This run uses the ASAP7 PDK with modified .lib files. The gates' delay, capacitance and power values were changed, so the results differ from those of the original ASAP7. The other PDK files (.lef, .gds, wire RC) are unchanged.

**src/rtl/if_id_if.sv**
```systemverilog
// Fetch/hazard-to-decode bundle for the IF/ID stage; ifid_bubbles exists only
// when IFID_BUBBLE_COUNT_EN is defined.
interface if_id_if;
  // Handshake: a word transfers on a rising edge where if_valid && if_ready.
  // if_ready is a registered output; while if_valid && !if_ready the fetch
  // side must hold if_instr/if_pc4 stable.
  logic [31:0] if_instr;
  logic [31:0] if_pc4;
  logic        if_valid;
  logic        if_ready;
  logic        stall;
  logic        flush;
  logic [31:0] ifid_out;
  logic [31:0] ifid_pc4;
  logic        ifid_valid;
`ifdef IFID_BUBBLE_COUNT_EN
  logic [15:0] ifid_bubbles;
`endif

  modport master (
    output if_instr, if_pc4, if_valid, stall, flush,
`ifdef IFID_BUBBLE_COUNT_EN
    input  ifid_bubbles,
`endif
    input  if_ready, ifid_out, ifid_pc4, ifid_valid
  );

  modport slave (
    input  if_instr, if_pc4, if_valid, stall, flush,
`ifdef IFID_BUBBLE_COUNT_EN
    output ifid_bubbles,
`endif
    output if_ready, ifid_out, ifid_pc4, ifid_valid
  );
endinterface

```
**src/rtl/if_id_stage.sv**
```systemverilog
// IF/ID pipeline register with a one-entry skid buffer and flush-to-NOP.
// Optional bubble counter enabled by defining IFID_BUBBLE_COUNT_EN.
module if_id_stage #(
  parameter logic [31:0] RESET_INSTR = 32'h0000_0000
) (
  input logic    clk,
  input logic    rst,
  if_id_if.slave bus
);

  logic [31:0] out_q, out_d;
  logic [31:0] pc4_q, pc4_d;
  logic        valid_q, valid_d;
  logic [31:0] skid_instr_q, skid_instr_d;
  logic [31:0] skid_pc4_q, skid_pc4_d;
  logic        skid_full_q, skid_full_d;
  logic        accept;
  logic        bubble;

  // if_ready is just the inverted skid flag, so it is a pure register output.
  assign accept = bus.if_valid && !skid_full_q;

  always_comb begin
    out_d        = out_q;
    pc4_d        = pc4_q;
    valid_d      = valid_q;
    skid_instr_d = skid_instr_q;
    skid_pc4_d   = skid_pc4_q;
    skid_full_d  = skid_full_q;
    bubble       = 1'b0;
    if (bus.flush) begin
      out_d       = RESET_INSTR;
      valid_d     = 1'b0;
      skid_full_d = 1'b0;
    end else if (bus.stall) begin
      if (accept) begin
        skid_instr_d = bus.if_instr;
        skid_pc4_d   = bus.if_pc4;
        skid_full_d  = 1'b1;
      end
    end else if (skid_full_q) begin
      // Skid drains first so older words always reach decode before newer ones.
      out_d       = skid_instr_q;
      pc4_d       = skid_pc4_q;
      valid_d     = 1'b1;
      skid_full_d = 1'b0;
    end else if (accept) begin
      out_d   = bus.if_instr;
      pc4_d   = bus.if_pc4;
      valid_d = 1'b1;
    end else begin
      out_d   = RESET_INSTR;
      valid_d = 1'b0;
      bubble  = 1'b1;
    end
  end

  always_ff @(posedge clk) begin
    if (rst) begin
      out_q        <= RESET_INSTR;
      pc4_q        <= 32'h0;
      valid_q      <= 1'b0;
      skid_instr_q <= 32'h0;
      skid_pc4_q   <= 32'h0;
      skid_full_q  <= 1'b0;
    end else begin
      out_q        <= out_d;
      pc4_q        <= pc4_d;
      valid_q      <= valid_d;
      skid_instr_q <= skid_instr_d;
      skid_pc4_q   <= skid_pc4_d;
      skid_full_q  <= skid_full_d;
    end
  end

  assign bus.ifid_out   = out_q;
  assign bus.ifid_pc4   = pc4_q;
  assign bus.ifid_valid = valid_q;
  assign bus.if_ready   = !skid_full_q;

`ifdef IFID_BUBBLE_COUNT_EN
  logic [15:0] bubbles_q, bubbles_d;

  always_comb begin
    bubbles_d = bubbles_q;
    if (bubble && bubbles_q != 16'hFFFF) bubbles_d = bubbles_q + 16'd1;
  end

  always_ff @(posedge clk) begin
    if (rst) bubbles_q <= 16'h0;
    else     bubbles_q <= bubbles_d;
  end

  assign bus.ifid_bubbles = bubbles_q;
`else
  logic unused_bubble;
  assign unused_bubble = bubble;
`endif

endmodule
```
**src/flat_wrapper.sv**
```systemverilog
// flat-port wrapper written by rule: the top's interface ports become plain ports
module if_id_stage_flat 
#(
  parameter logic [31:0] RESET_INSTR = 32'h0000_0000
)
  (clk, rst, bus_if_instr, bus_if_pc4, bus_if_valid, bus_stall, bus_flush, bus_if_ready, bus_ifid_out, bus_ifid_pc4, bus_ifid_valid);
  if_id_if bus_i ();
  input logic clk;
  input logic rst;
  input wire logic [$bits(bus_i.if_instr)-1:0] bus_if_instr;
  input wire logic [$bits(bus_i.if_pc4)-1:0] bus_if_pc4;
  input wire logic [$bits(bus_i.if_valid)-1:0] bus_if_valid;
  input wire logic [$bits(bus_i.stall)-1:0] bus_stall;
  input wire logic [$bits(bus_i.flush)-1:0] bus_flush;
  output wire logic [$bits(bus_i.if_ready)-1:0] bus_if_ready;
  output wire logic [$bits(bus_i.ifid_out)-1:0] bus_ifid_out;
  output wire logic [$bits(bus_i.ifid_pc4)-1:0] bus_ifid_pc4;
  output wire logic [$bits(bus_i.ifid_valid)-1:0] bus_ifid_valid;
  assign bus_i.if_instr = bus_if_instr;
  assign bus_i.if_pc4 = bus_if_pc4;
  assign bus_i.if_valid = bus_if_valid;
  assign bus_i.stall = bus_stall;
  assign bus_i.flush = bus_flush;
  assign bus_if_ready = bus_i.if_ready;
  assign bus_ifid_out = bus_i.ifid_out;
  assign bus_ifid_pc4 = bus_i.ifid_pc4;
  assign bus_ifid_valid = bus_i.ifid_valid;
  if_id_stage #(.RESET_INSTR(RESET_INSTR)) u_core (.clk(clk), .rst(rst), .bus(bus_i));
endmodule
```
**config.mk**
```make
export PLATFORM = asap7
export DESIGN_NAME = if_id_stage_flat
export DESIGN_NICKNAME = d
export VERILOG_FILES = /design/src/rtl/if_id_if.sv /design/src/rtl/if_id_stage.sv /design/src/flat_wrapper.sv
export SDC_FILE = /design/constraint.sdc
export NUM_CORES = 1
export LEC_CHECK = 0
export BC_NLDM_LIB_FILES = /design/modified/asap7sc7p5t_AO_RVT_FF_nldm_211120.lib /design/modified/asap7sc7p5t_INVBUF_RVT_FF_nldm_220122.lib /design/modified/asap7sc7p5t_OA_RVT_FF_nldm_211120.lib /design/modified/asap7sc7p5t_SIMPLE_RVT_FF_nldm_211120.lib /design/modified/asap7sc7p5t_SEQ_RVT_FF_nldm_220123.lib
export BUFFER_PORTS_ARGS = -buffer_cell BUFx2_ASAP7_75t_R
export CORE_MARGIN = 2
export CORE_UTILIZATION = 45
export CORNER = BC
export CTS_BUF_LIST = BUFx8_ASAP7_75t_R
export CTS_CLUSTER_DIAMETER = 30
export DETAILED_ROUTE_END_ITERATION = 7
export GPL_TIMING_DRIVEN = 0
export PLACE_DENSITY = 0.69
export SETUP_SLACK_MARGIN = 15.0
export SKIP_CTS_REPAIR_TIMING = 1
export SLEW_MARGIN = 20
export SYNTH_ARGS = -nofsm -noshare
export SYNTH_HDL_FRONTEND = slang
export SYNTH_SLANG_ARGS = --single-unit
```
**constraint.sdc**
```tcl
# times in ps, capacitances in fF
create_clock -name clk -period 309 [get_ports clk]
set_input_delay 61.8 -clock clk [delete_from_list [all_inputs] [get_ports clk]]
set_output_delay 61.8 -clock clk [all_outputs]
set_load 2 [all_outputs]
```
**asap7_excerpts/config.mk**
```make
# From asap7/config.mk (excerpt)
# The design's config.mk overrides what is set with ?=.
export DONT_USE_CELLS          = *x1p*_ASAP7* *xp*_ASAP7*
export DONT_USE_CELLS          += SDF* ICG*
export IO_PLACER_H             ?= M4
export IO_PLACER_V             ?= M5
export PLACE_DENSITY ?= 0.60
export MIN_ROUTING_LAYER       ?= M2
export MIN_CLK_ROUTING_LAYER   ?= M4
export MAX_ROUTING_LAYER       ?= M7
```
**asap7_excerpts/tech.lef**
```lef
# From asap7/lef/asap7_tech_1x_201209.lef (excerpt)
LAYER M2
  TYPE ROUTING ;
  DIRECTION HORIZONTAL ;
  WIDTH 0.018 ;
  PITCH 0.045 0.036 ;
END M2
LAYER M3
  TYPE ROUTING ;
  DIRECTION VERTICAL ;
  PITCH 0.036 ;
  WIDTH 0.018 ;
END M3
LAYER M4
  TYPE ROUTING ;
  DIRECTION HORIZONTAL ;
  PITCH 0.048 ;
  WIDTH 0.024 ;
END M4
LAYER M5
  TYPE ROUTING ;
  DIRECTION VERTICAL ;
  PITCH 0.048 ;
  WIDTH 0.024 ;
END M5
LAYER M6
  TYPE ROUTING ;
  DIRECTION HORIZONTAL ;
  PITCH 0.064 ;
  WIDTH 0.032 ;
END M6
LAYER M7
  TYPE ROUTING ;
  DIRECTION VERTICAL ;
  PITCH 0.064 ;
  WIDTH 0.032 ;
  TYPE ROUTING ;
  DIRECTION VERTICAL ;
END M7
# From asap7/lef/asap7sc7p5t_28_R_1x_220121a.lef (excerpt)
SITE asap7sc7p5t
  CLASS CORE ;
  SIZE 0.054 BY 0.270 ;
END asap7sc7p5t
```
**asap7_excerpts/setRC.tcl**
```tcl
# From asap7/setRC.tcl (excerpt)
# kohm/um and fF/um, for estimates until the routed wires are extracted.
set_layer_rc -layer M2 -resistance 4.62311E-02 -capacitance 1.84542E-01
set_layer_rc -layer M3 -resistance 3.63251E-02 -capacitance 1.53955E-01
set_layer_rc -layer M4 -resistance 2.03083E-02 -capacitance 1.89434E-01
set_layer_rc -layer M5 -resistance 1.93005E-02 -capacitance 1.71593E-01
set_layer_rc -layer M6 -resistance 1.18619E-02 -capacitance 1.76146E-01
set_layer_rc -layer M7 -resistance 1.25311E-02 -capacitance 1.47030E-01
set_wire_rc -signal -resistance 3.23151E-02 -capacitance 1.73323E-01
set_wire_rc -clock -resistance 5.13971E-02 -capacitance 1.44549E-01
```
**asap7_excerpts/modified/cells.lib**
```liberty
/* Modified .lib (not the original ASAP7 values) */
/* An excerpt, not the whole library; the values are the modified ones that the flow read. It holds,
   for a selection of cell families, the type with the most total area after synthesis. It also
   covers part of the worst setup path after layout. Delay tables are given for some arcs of that
   path, cut to the rows and columns near its slews and loads. Where several tables fit an arc's
   edges, the slowest sets its delay; tables that set no delay on this path are left out. The other
   tables are samples, cut to their first index points. Units and nominal conditions, the same in
   each file, are given once. Everything else is left out. */
/* /design/modified/asap7sc7p5t_AO_RVT_FF_nldm_211120.lib (modified) */
library (asap7sc7p5t_AO_RVT_FF_nldm_211120) {
  delay_model : table_lookup;
  capacitive_load_unit (1,ff);
  leakage_power_unit : "1pW";
  time_unit : "1ps";
  voltage_unit : "1V";
  nom_voltage : 0.77;
  lu_table_template (delay_template_7x7_x1) {
    variable_1 : input_net_transition;
    variable_2 : total_output_net_capacitance;
  }
  cell (AOI211x1_ASAP7_75t_R) {
    area : 0.17496;
    leakage_power () {
      value : 43.9726;
    }
    pin (Y) {
      direction : output;
      function : "(!A1 * !B * !C) + (!A2 * !B * !C)";
      timing () {
        related_pin : "A1";
        timing_sense : negative_unate;
        timing_type : combinational;
        cell_rise (delay_template_7x7_x1) {
          index_1 ("5, 10");
          index_2 ("0.72, 1.44");
          values ( \
            "6.83492, 8.79129", \
            "7.58095, 9.5463" \
          );
        }
      }
    }
    pin (A1) {
      direction : input;
      capacitance : 1.16303;
    }
    pin (A2) {
      direction : input;
      capacitance : 1.26619;
    }
    pin (B) {
      direction : input;
      capacitance : 1.23834;
    }
    pin (C) {
      direction : input;
      capacitance : 1.34579;
    }
  }
}
/* /design/modified/asap7sc7p5t_INVBUF_RVT_FF_nldm_220122.lib (modified) */
library (asap7sc7p5t_INVBUF_RVT_FF_nldm_211120) {
  lu_table_template (delay_template_7x7_x1) {
    variable_1 : input_net_transition;
    variable_2 : total_output_net_capacitance;
  }
  cell (BUFx12f_ASAP7_75t_R) {
    area : 0.26244;
    pin (Y) {
      direction : output;
      function : "A";
      timing () {
        related_pin : "A";
        timing_sense : positive_unate;
        timing_type : combinational;
        cell_fall (delay_template_7x7_x1) {
          index_1 ("10, 20");
          index_2 ("5.76, 11.52, 23.04, 46.08");
          values ( \
            "14.409, 16.2271, 19.2813, 24.6687", \
            "17.5393, 19.3715, 22.4437, 27.8458" \
          );
        }
      }
    }
    pin (A) {
      direction : input;
      capacitance : 3.01803;
    }
  }
  cell (BUFx2_ASAP7_75t_R) {
    area : 0.0729;
    leakage_power () {
      value : 138.296;
    }
    pin (Y) {
      direction : output;
      function : "A";
    }
    pin (A) {
      direction : input;
      capacitance : 0.669369;
    }
  }
  cell (INVx1_ASAP7_75t_R) {
    area : 0.04374;
    leakage_power () {
      value : 36.204;
    }
    pin (Y) {
      direction : output;
      function : "!A";
    }
    pin (A) {
      direction : input;
      capacitance : 0.909342;
    }
  }
  cell (INVx2_ASAP7_75t_R) {
    area : 0.05832;
    pin (Y) {
      direction : output;
      function : "!A";
      timing () {
        related_pin : "A";
        timing_sense : negative_unate;
        timing_type : combinational;
        cell_fall (delay_template_7x7_x1) {
          index_1 ("20, 40, 80");
          index_2 ("5.76, 11.52");
          values ( \
            "13.7265, 20.38", \
            "17.8251, 26.175", \
            "22.8818, 34.2954" \
          );
        }
      }
    }
    pin (A) {
      direction : input;
      capacitance : 1.7562;
    }
  }
}
/* /design/modified/asap7sc7p5t_OA_RVT_FF_nldm_211120.lib (modified) */
library (asap7sc7p5t_OA_RVT_FF_nldm_211120) {
  lu_table_template (delay_template_7x7_x1) {
    variable_1 : input_net_transition;
    variable_2 : total_output_net_capacitance;
  }
  power_lut_template (power_template_7x7_x1) {
    variable_1 : input_transition_time;
    variable_2 : total_output_net_capacitance;
  }
  cell (OA211x2_ASAP7_75t_R) {
    area : 0.11664;
    leakage_power () {
      value : 196.667;
    }
    pin (Y) {
      direction : output;
      function : "(A1 * B * C) + (A2 * B * C)";
      timing () {
        related_pin : "B";
        timing_sense : positive_unate;
        timing_type : combinational;
        when : "(A1 * !A2 * C)";
        cell_rise (delay_template_7x7_x1) {
          index_1 ("5, 10, 20");
          index_2 ("1.44, 2.88");
          values ( \
            "16.9875, 19.4302", \
            "17.854, 20.2959", \
            "19.6688, 22.1111" \
          );
        }
      }
      internal_power () {
        related_pin : "C";
        when : "(!A1 * A2 * B)";
        rise_power (power_template_7x7_x1) {
          index_1 ("5, 10");
          index_2 ("1.44, 2.88");
          values ( \
            "0.391831, 0.402074", \
            "0.388197, 0.398094" \
          );
        }
      }
    }
    pin (A1) {
      direction : input;
      capacitance : 0.627753;
    }
    pin (A2) {
      direction : input;
      capacitance : 0.661686;
    }
    pin (B) {
      direction : input;
      capacitance : 0.50694;
    }
    pin (C) {
      direction : input;
      capacitance : 0.518823;
    }
  }
}
/* /design/modified/asap7sc7p5t_SIMPLE_RVT_FF_nldm_211120.lib (modified) */
library (asap7sc7p5t_SIMPLE_RVT_FF_nldm_250407) {
  lu_table_template (delay_template_7x7) {
    variable_1 : input_net_transition;
    variable_2 : total_output_net_capacitance;
  }
  power_lut_template (power_template_7x7) {
    variable_1 : input_transition_time;
    variable_2 : total_output_net_capacitance;
  }
  cell (AND2x2_ASAP7_75t_R) {
    area : 0.08748;
    cell_leakage_power : 90.4756;
    leakage_power () {
      value : 90.4756;
    }
    pin (Y) {
      direction : output;
      function : "(A * B)";
      timing () {
        related_pin : "A";
        timing_sense : positive_unate;
        timing_type : combinational;
        cell_rise (delay_template_7x7) {
          index_1 ("5, 10");
          index_2 ("1.44, 2.88");
          values ( \
            "16.419, 19.2304", \
            "17.5149, 20.3236" \
          );
        }
      }
    }
    pin (A) {
      direction : input;
      capacitance : 0.571182;
    }
    pin (B) {
      direction : input;
      capacitance : 0.582781;
    }
  }
  cell (NAND2x1_ASAP7_75t_R) {
    area : 0.08748;
    cell_leakage_power : 60.6089;
    leakage_power () {
      value : 60.6089;
    }
    pin (Y) {
      direction : output;
      function : "(!A) + (!B)";
      timing () {
        related_pin : "B";
        timing_sense : negative_unate;
        timing_type : combinational;
        cell_rise (delay_template_7x7) {
          index_1 ("5, 10, 20");
          index_2 ("0.72, 1.44, 2.88");
          values ( \
            "5.54435, 7.39776, 10.9267", \
            "6.94544, 8.82559, 12.3623", \
            "8.94112, 11.4276, 15.3657" \
          );
        }
      }
      internal_power () {
        related_pin : "B";
        rise_power (power_template_7x7) {
          index_1 ("5, 10");
          index_2 ("0.72, 1.44, 2.88");
          values ( \
            "0.367769, 0.40209, 0.433493", \
            "0.335427, 0.365204, 0.399839" \
          );
        }
      }
    }
    pin (A) {
      direction : input;
      capacitance : 1.43504;
    }
    pin (B) {
      direction : input;
      capacitance : 1.43713;
    }
  }
  cell (NOR2x1_ASAP7_75t_R) {
    area : 0.08748;
    cell_leakage_power : 44.038;
    leakage_power () {
      value : 44.038;
    }
    pin (Y) {
      direction : output;
      function : "(!A * !B)";
      timing () {
        related_pin : "A";
        timing_sense : negative_unate;
        timing_type : combinational;
        cell_rise (delay_template_7x7) {
          index_1 ("5, 10, 20");
          index_2 ("0.72, 1.44");
          values ( \
            "6.31528, 8.07355", \
            "7.44964, 9.26403", \
            "8.91106, 11.0743" \
          );
        }
      }
    }
    pin (A) {
      direction : input;
      capacitance : 1.48164;
    }
    pin (B) {
      direction : input;
      capacitance : 1.5017;
    }
  }
  cell (OR4x2_ASAP7_75t_R) {
    area : 0.11664;
    cell_leakage_power : 165.019;
    leakage_power () {
      value : 165.019;
    }
    pin (Y) {
      direction : output;
      function : "(A) + (B) + (C) + (D)";
      timing () {
        related_pin : "B";
        timing_sense : positive_unate;
        timing_type : combinational;
        cell_fall (delay_template_7x7) {
          index_1 ("20, 40");
          index_2 ("2.88, 5.76");
          values ( \
            "32.23, 36.898", \
            "36.187, 40.8431" \
          );
        }
      }
    }
    pin (A) {
      direction : input;
      capacitance : 0.748926;
    }
    pin (B) {
      direction : input;
      capacitance : 0.699926;
    }
    pin (C) {
      direction : input;
      capacitance : 0.697319;
    }
    pin (D) {
      direction : input;
      capacitance : 0.717875;
    }
  }
}
/* /design/modified/asap7sc7p5t_SEQ_RVT_FF_nldm_220123.lib (modified) */
library (asap7sc7p5t_SEQ_RVT_FF_nldm_220123) {
  lu_table_template (delay_template_7x7) {
    variable_1 : input_net_transition;
    variable_2 : total_output_net_capacitance;
  }
  power_lut_template (passive_power_template_7x1) {
    variable_1 : input_transition_time;
  }
  cell (DFFHQNx1_ASAP7_75t_R) {
    area : 0.2916;
    leakage_power () {
      value : 180.838;
    }
    pin (QN) {
      direction : output;
      function : "IQN";
      timing () {
        related_pin : "CLK";
        timing_sense : non_unate;
        timing_type : rising_edge;
        cell_rise (delay_template_7x7) {
          index_1 ("5, 10, 20");
          index_2 ("5.76, 11.52, 23.04");
          values ( \
            "55.7815, 73.0164, 105.855", \
            "57.466, 74.7152, 107.542", \
            "60.2519, 77.4855, 110.322" \
          );
        }
      }
    }
    pin (CLK) {
      direction : input;
      capacitance : 0.589871;
      internal_power () {
        when : "(!D * !QN)";
        fall_power (passive_power_template_7x1) {
          index_1 ("5, 10, 20");
          values ( \
            "1.1314, 1.12227, 1.11414" \
          );
        }
      }
    }
    pin (D) {
      direction : input;
      capacitance : 0.702125;
    }
    ff (IQN,IQNN) {
      clocked_on : "CLK";
      next_state : "!D";
    }
  }
}
```
The following results are with the modified .lib, not the original.
### The excerpt's cells in the synthesized netlist

Instances and area
* DFFHQNx1: count 130, area of all instances 37.908 um^2
* OA211x2: count 130, area of all instances 15.163 um^2
* NAND2x1: count 97, area of all instances 8.486 um^2
* AOI211x1: count 32, area of all instances 5.599 um^2
* INVx1: count 100, area of all instances 4.374 um^2
* BUFx2: count 38, area of all instances 2.770 um^2
* BUFx12f: count 7, area of all instances 1.837 um^2
* OR4x2: count 1, area of all instances 0.117 um^2
* AND2x2: count 1, area of all instances 0.087 um^2
* NOR2x1: count 1, area of all instances 0.087 um^2
* INVx2: count 1, area of all instances 0.058 um^2
* other types (7): count 44, area of all instances 5.905 um^2
* all cells: count 582, area of all instances 82.392 um^2

### Worst setup path after layout, arc by arc

Extracted parasitics: loads include the wires, and delays are computed at the effective capacitance, not at the whole load.

* path kind: reg2reg
* launch clock arrival: 50.3 ps

Arcs
* DFFHQNx1: timing arc CLK to QN, edges rise to rise, wire delay to the input 0.0 ps, input transition 12.7 ps, load capacitance 6.60 fF, cell delay 60.6 ps, output arrival 110.9 ps
* INVx2: timing arc A to Y, edges rise to fall, wire delay to the input 0.4 ps, input transition 51.8 ps, load capacitance 6.96 fF, cell delay 20.9 ps, output arrival 132.1 ps
* OR4x2: timing arc B to Y, edges fall to fall, wire delay to the input 0.2 ps, input transition 28.5 ps, load capacitance 4.82 fF, cell delay 36.9 ps, output arrival 169.3 ps
* BUFx12f: timing arc A to Y, edges fall to fall, wire delay to the input 0.3 ps, input transition 19.6 ps, load capacitance 23.77 fF, cell delay 21.4 ps, output arrival 191.0 ps
* BUFx12f: timing arc A to Y, edges fall to fall, wire delay to the input 2.9 ps, input transition 19.2 ps, load capacitance 15.94 fF, cell delay 19.2 ps, output arrival 213.1 ps
* NAND2x1: timing arc B to Y, edges fall to rise, wire delay to the input 3.0 ps, input transition 16.2 ps, load capacitance 0.77 fF, cell delay 8.3 ps, output arrival 224.4 ps
* OA211x2: timing arc B to Y, edges rise to rise, wire delay to the input 0.1 ps, input transition 12.4 ps, load capacitance 0.92 fF, cell delay 17.4 ps, output arrival 241.9 ps

* arrival: 242.0 ps
* required time: 351.9 ps
* path slack: 109.9 ps

The following results are with the modified .lib, not the original.
==> run metrics <==
final hold viol count=0; number of global-route vias before repair=5813; Storage cell area=37.91 µm²; RSZ-0062 raised after global routing=no; Clock Latency Late Sink=50 ps; max_slew headroom=81.43%; register area share after synthesis=46.01%; initial core utilization=46.32%; compound-gate portion of the synthesized area=30.86%; worst hold path type=in -> reg; min Tclk post-route=199.1 ps; post-synthesis xor/xnor area fraction=0%; clock root cell=BUFx8; Core Footprint=177.9 µm²; gate count after technology mapping=582; CTS H-tree depth=4; Avg Vias per Cell=7.174; Core Util, Final=55.72%; Slowest-stage cell, CP=DFFHQNx1; Synthesized Nets=651; RR Startpoint=u_core.skid_full_q$_SDFFE_PP0P_; first-pass GRT wire length=2985 µm; Die ar.=307.3 µm²; status=completed; site row count=49; Worst Path Arrival=242 ps; largest net degree at the start of global routing=17; Mapped Area=82.39 µm²; fin crit share=64.42%; Die Y=17.53 µm; pwr dens=20550 nW/µm²; #FFs+latches synth=130; Hold Crit Depth=2; CTS tree=done; Critical Path Source Type=flop; Syn Area/Cell=0.1416 µm²; detailed-route via count=6055; grt total ovfl=0; Reg-to-Reg End=u_core.skid_instr_q[17]$_SDFFE_PP0P_; total track usage=7.595%; Worst VDD drop=5636 µV; CTS clk-pin slew, worst paths=13 ps; drt wl/cell=2.289 µm; max_cap viols=0; Residual DRC=0; most common cell after layout, fill and taps aside=BUFx2; Final GP Congestion=0.5907; YS warnings=1; hold endpoint=u_core.bus.ifid_pc4[16]$_SDFFE_PP0P_; Num Clock Sinks=130; boundary pin count=135; adder-cell share of the synthesized area=0%; footprint of the multi-input gates=34.54 µm²; simple-gate area share of the yosys netlist=11.06%; # setup viols final=0; TritonCTS buffer count=17; Worst Path Max Fanout=10; die width=17.53 µm; Port Buffers=132; layout filler cell count=927; Slew Limit Fails=0; Nets=802; share of post-route cells with drive strength above 1=47.05%; CP Capture Type=flop; Worst Clk Skew=2.671 ps; critical path class=reg -> reg; area delta synth->final=20.31%; Synth cell types=18; Fin Setup TNS=0 ps; DRT antenna net count=0; drt pass-1 iters=4; starting DRC count in detailed routing=214; register-to-register setup slack=110 ps; largest family of logic cells by synthesized area=compound AO/OA/AOI/OAI gates; Crit path max-delay family=buffers and inverters; Detail Placement HPWL=1439 µm; Leak=81.19 nW; Hold Path Origin=rst; R2R cell count=6; final WL=1932 µm; Buf+Inv Stages, Crit Path=3; hold_ws=25.08 ps; cell mode on critical path=BUFx12f; worst-case clock buffer depth=2; Ant. Diodes=0; most frequent cells in the layout=170 x BUFx2, 130 x OA211x2, 130 x DFFHQNx1; Largest stage delay, worst path=61 ps; Peak Freq=5024 MHz; measured slew at the worst slew-check pin=59.42 ps; Worst EP required=352 ps; cell-by-cell trace of the critical path=INVx2, OR4x2, BUFx12f, BUFx12f, NAND2x1, OA211x2
==> synth_stat cells <==
library cell | count | area (µm²)
BUFx12f | 7 | 1.837
AO221x1 | 32 | 4.666
AND3x1 | 1 | 0.08748
INVx2 | 1 | 0.05832
OR4x2 | 1 | 0.1166
BUFx2 | 38 | 2.770
BUFx3 | 6 | 0.5249
DFFHQNx1 | 130 | 37.91
BUFx6f | 2 | 0.2916
AOI211x1 | 32 | 5.599
NAND2x1 | 97 | 8.486
INVx1 | 100 | 4.374
AND2x2 | 1 | 0.08748
OR3x1 | 1 | 0.08748
NOR2x1 | 1 | 0.08748
INVx4 | 1 | 0.08748
OA211x2 | 130 | 15.16
NAND3x1 | 1 | 0.1604
==> cells by family (layout without fill, tap and decap cells) <==
kind of cell	after synthesis	count (layout)
buffers and inverters	155	319
AOI/OAI and AO/OA	194	194
DFF	130	130
and+or+nand+nor	103	103
==> layer usage <==
metal | global-route usage [%] | wire length (µm) | vias to the layer above
M7 | 0 | 0 | -
M6 | 0 | 0 | 0
M5 | 3.190 | 118 | 0
M4 | 3.662 | 215 | 106
M3 | 14.88 | 906 | 397
M2 | 15.48 | 693 | 3223
M1 | - | - | 2329
==> flip-flops by register name (all words and copies together) (netlist names) <==
| signal | flops |
|---|---|
| u_core.bus.ifid_out | 32 |
| u_core.bus.ifid_pc4 | 32 |
| u_core.bus.ifid_valid | 1 |
| u_core.skid_full_q | 1 |
| u_core.skid_instr_q | 32 |
| u_core.skid_pc4_q | 32 |
==> worst max path at each step <==
stage	startpoint	end	slack (ps)	depth (start not counted)
finish	u_core.skid_full_q$_SDFFE_PP0P_	u_core.skid_instr_q[17]$_SDFFE_PP0P_	110	6
floorplan	bus_stall	u_core.skid_instr_q[0]$_SDFFE_PP0P_	114	7
CTS	u_core.skid_full_q$_SDFFE_PP0P_	bus_if_ready	108	1
detailed placement	bus_if_valid	u_core.skid_instr_q[14]$_SDFFE_PP0P_	100	7
global route	u_core.skid_full_q$_SDFFE_PP0P_	u_core.skid_instr_q[15]$_SDFFE_PP0P_	104	6
global placement	bus_if_valid	u_core.skid_instr_q[17]$_SDFFE_PP0P_	101	7
==> area by class of cell <==
class	instances	area share (%)
Buffer	53	5.471
Clock buffer	19	3.353
Clock inverter	13	0.9413
Inverter	102	4.559
Multi-Input combinational cell	297	34.84
Sequential cell	130	38.24
Tap cell	98	2.883
Timing Repair Buffer	132	9.707
==> power breakdown <==
part	switching, mW	internal, mW	leakage (nW)	total (mW)
combinational	0.109	0.142	50.4	0.251
sequential	0.0249	1.05	25.5	1.07
clock	0.292	0.420	5.29	0.712
==> metrics by stage <==
step / cell area [µm²] / worst slack (ps) / instances / total power, mW
5_1_grt: 99.13 / 104.3 / 844 / 2.074
4_1_cts: 99.13 / 108.4 / 844 / 2.046
3_5_place_dp: 94.87 / 100.1 / 812 / 1.356
6_report: 99.13 / 109.9 / 844 / 2.037
2_1_floorplan: 82.39 / 114.0 / 582 / 1.282
3_3_place_gp: 94.87 / 101.5 / 812 / 1.354
Note: power is estimated with default switching activity, not from simulation.
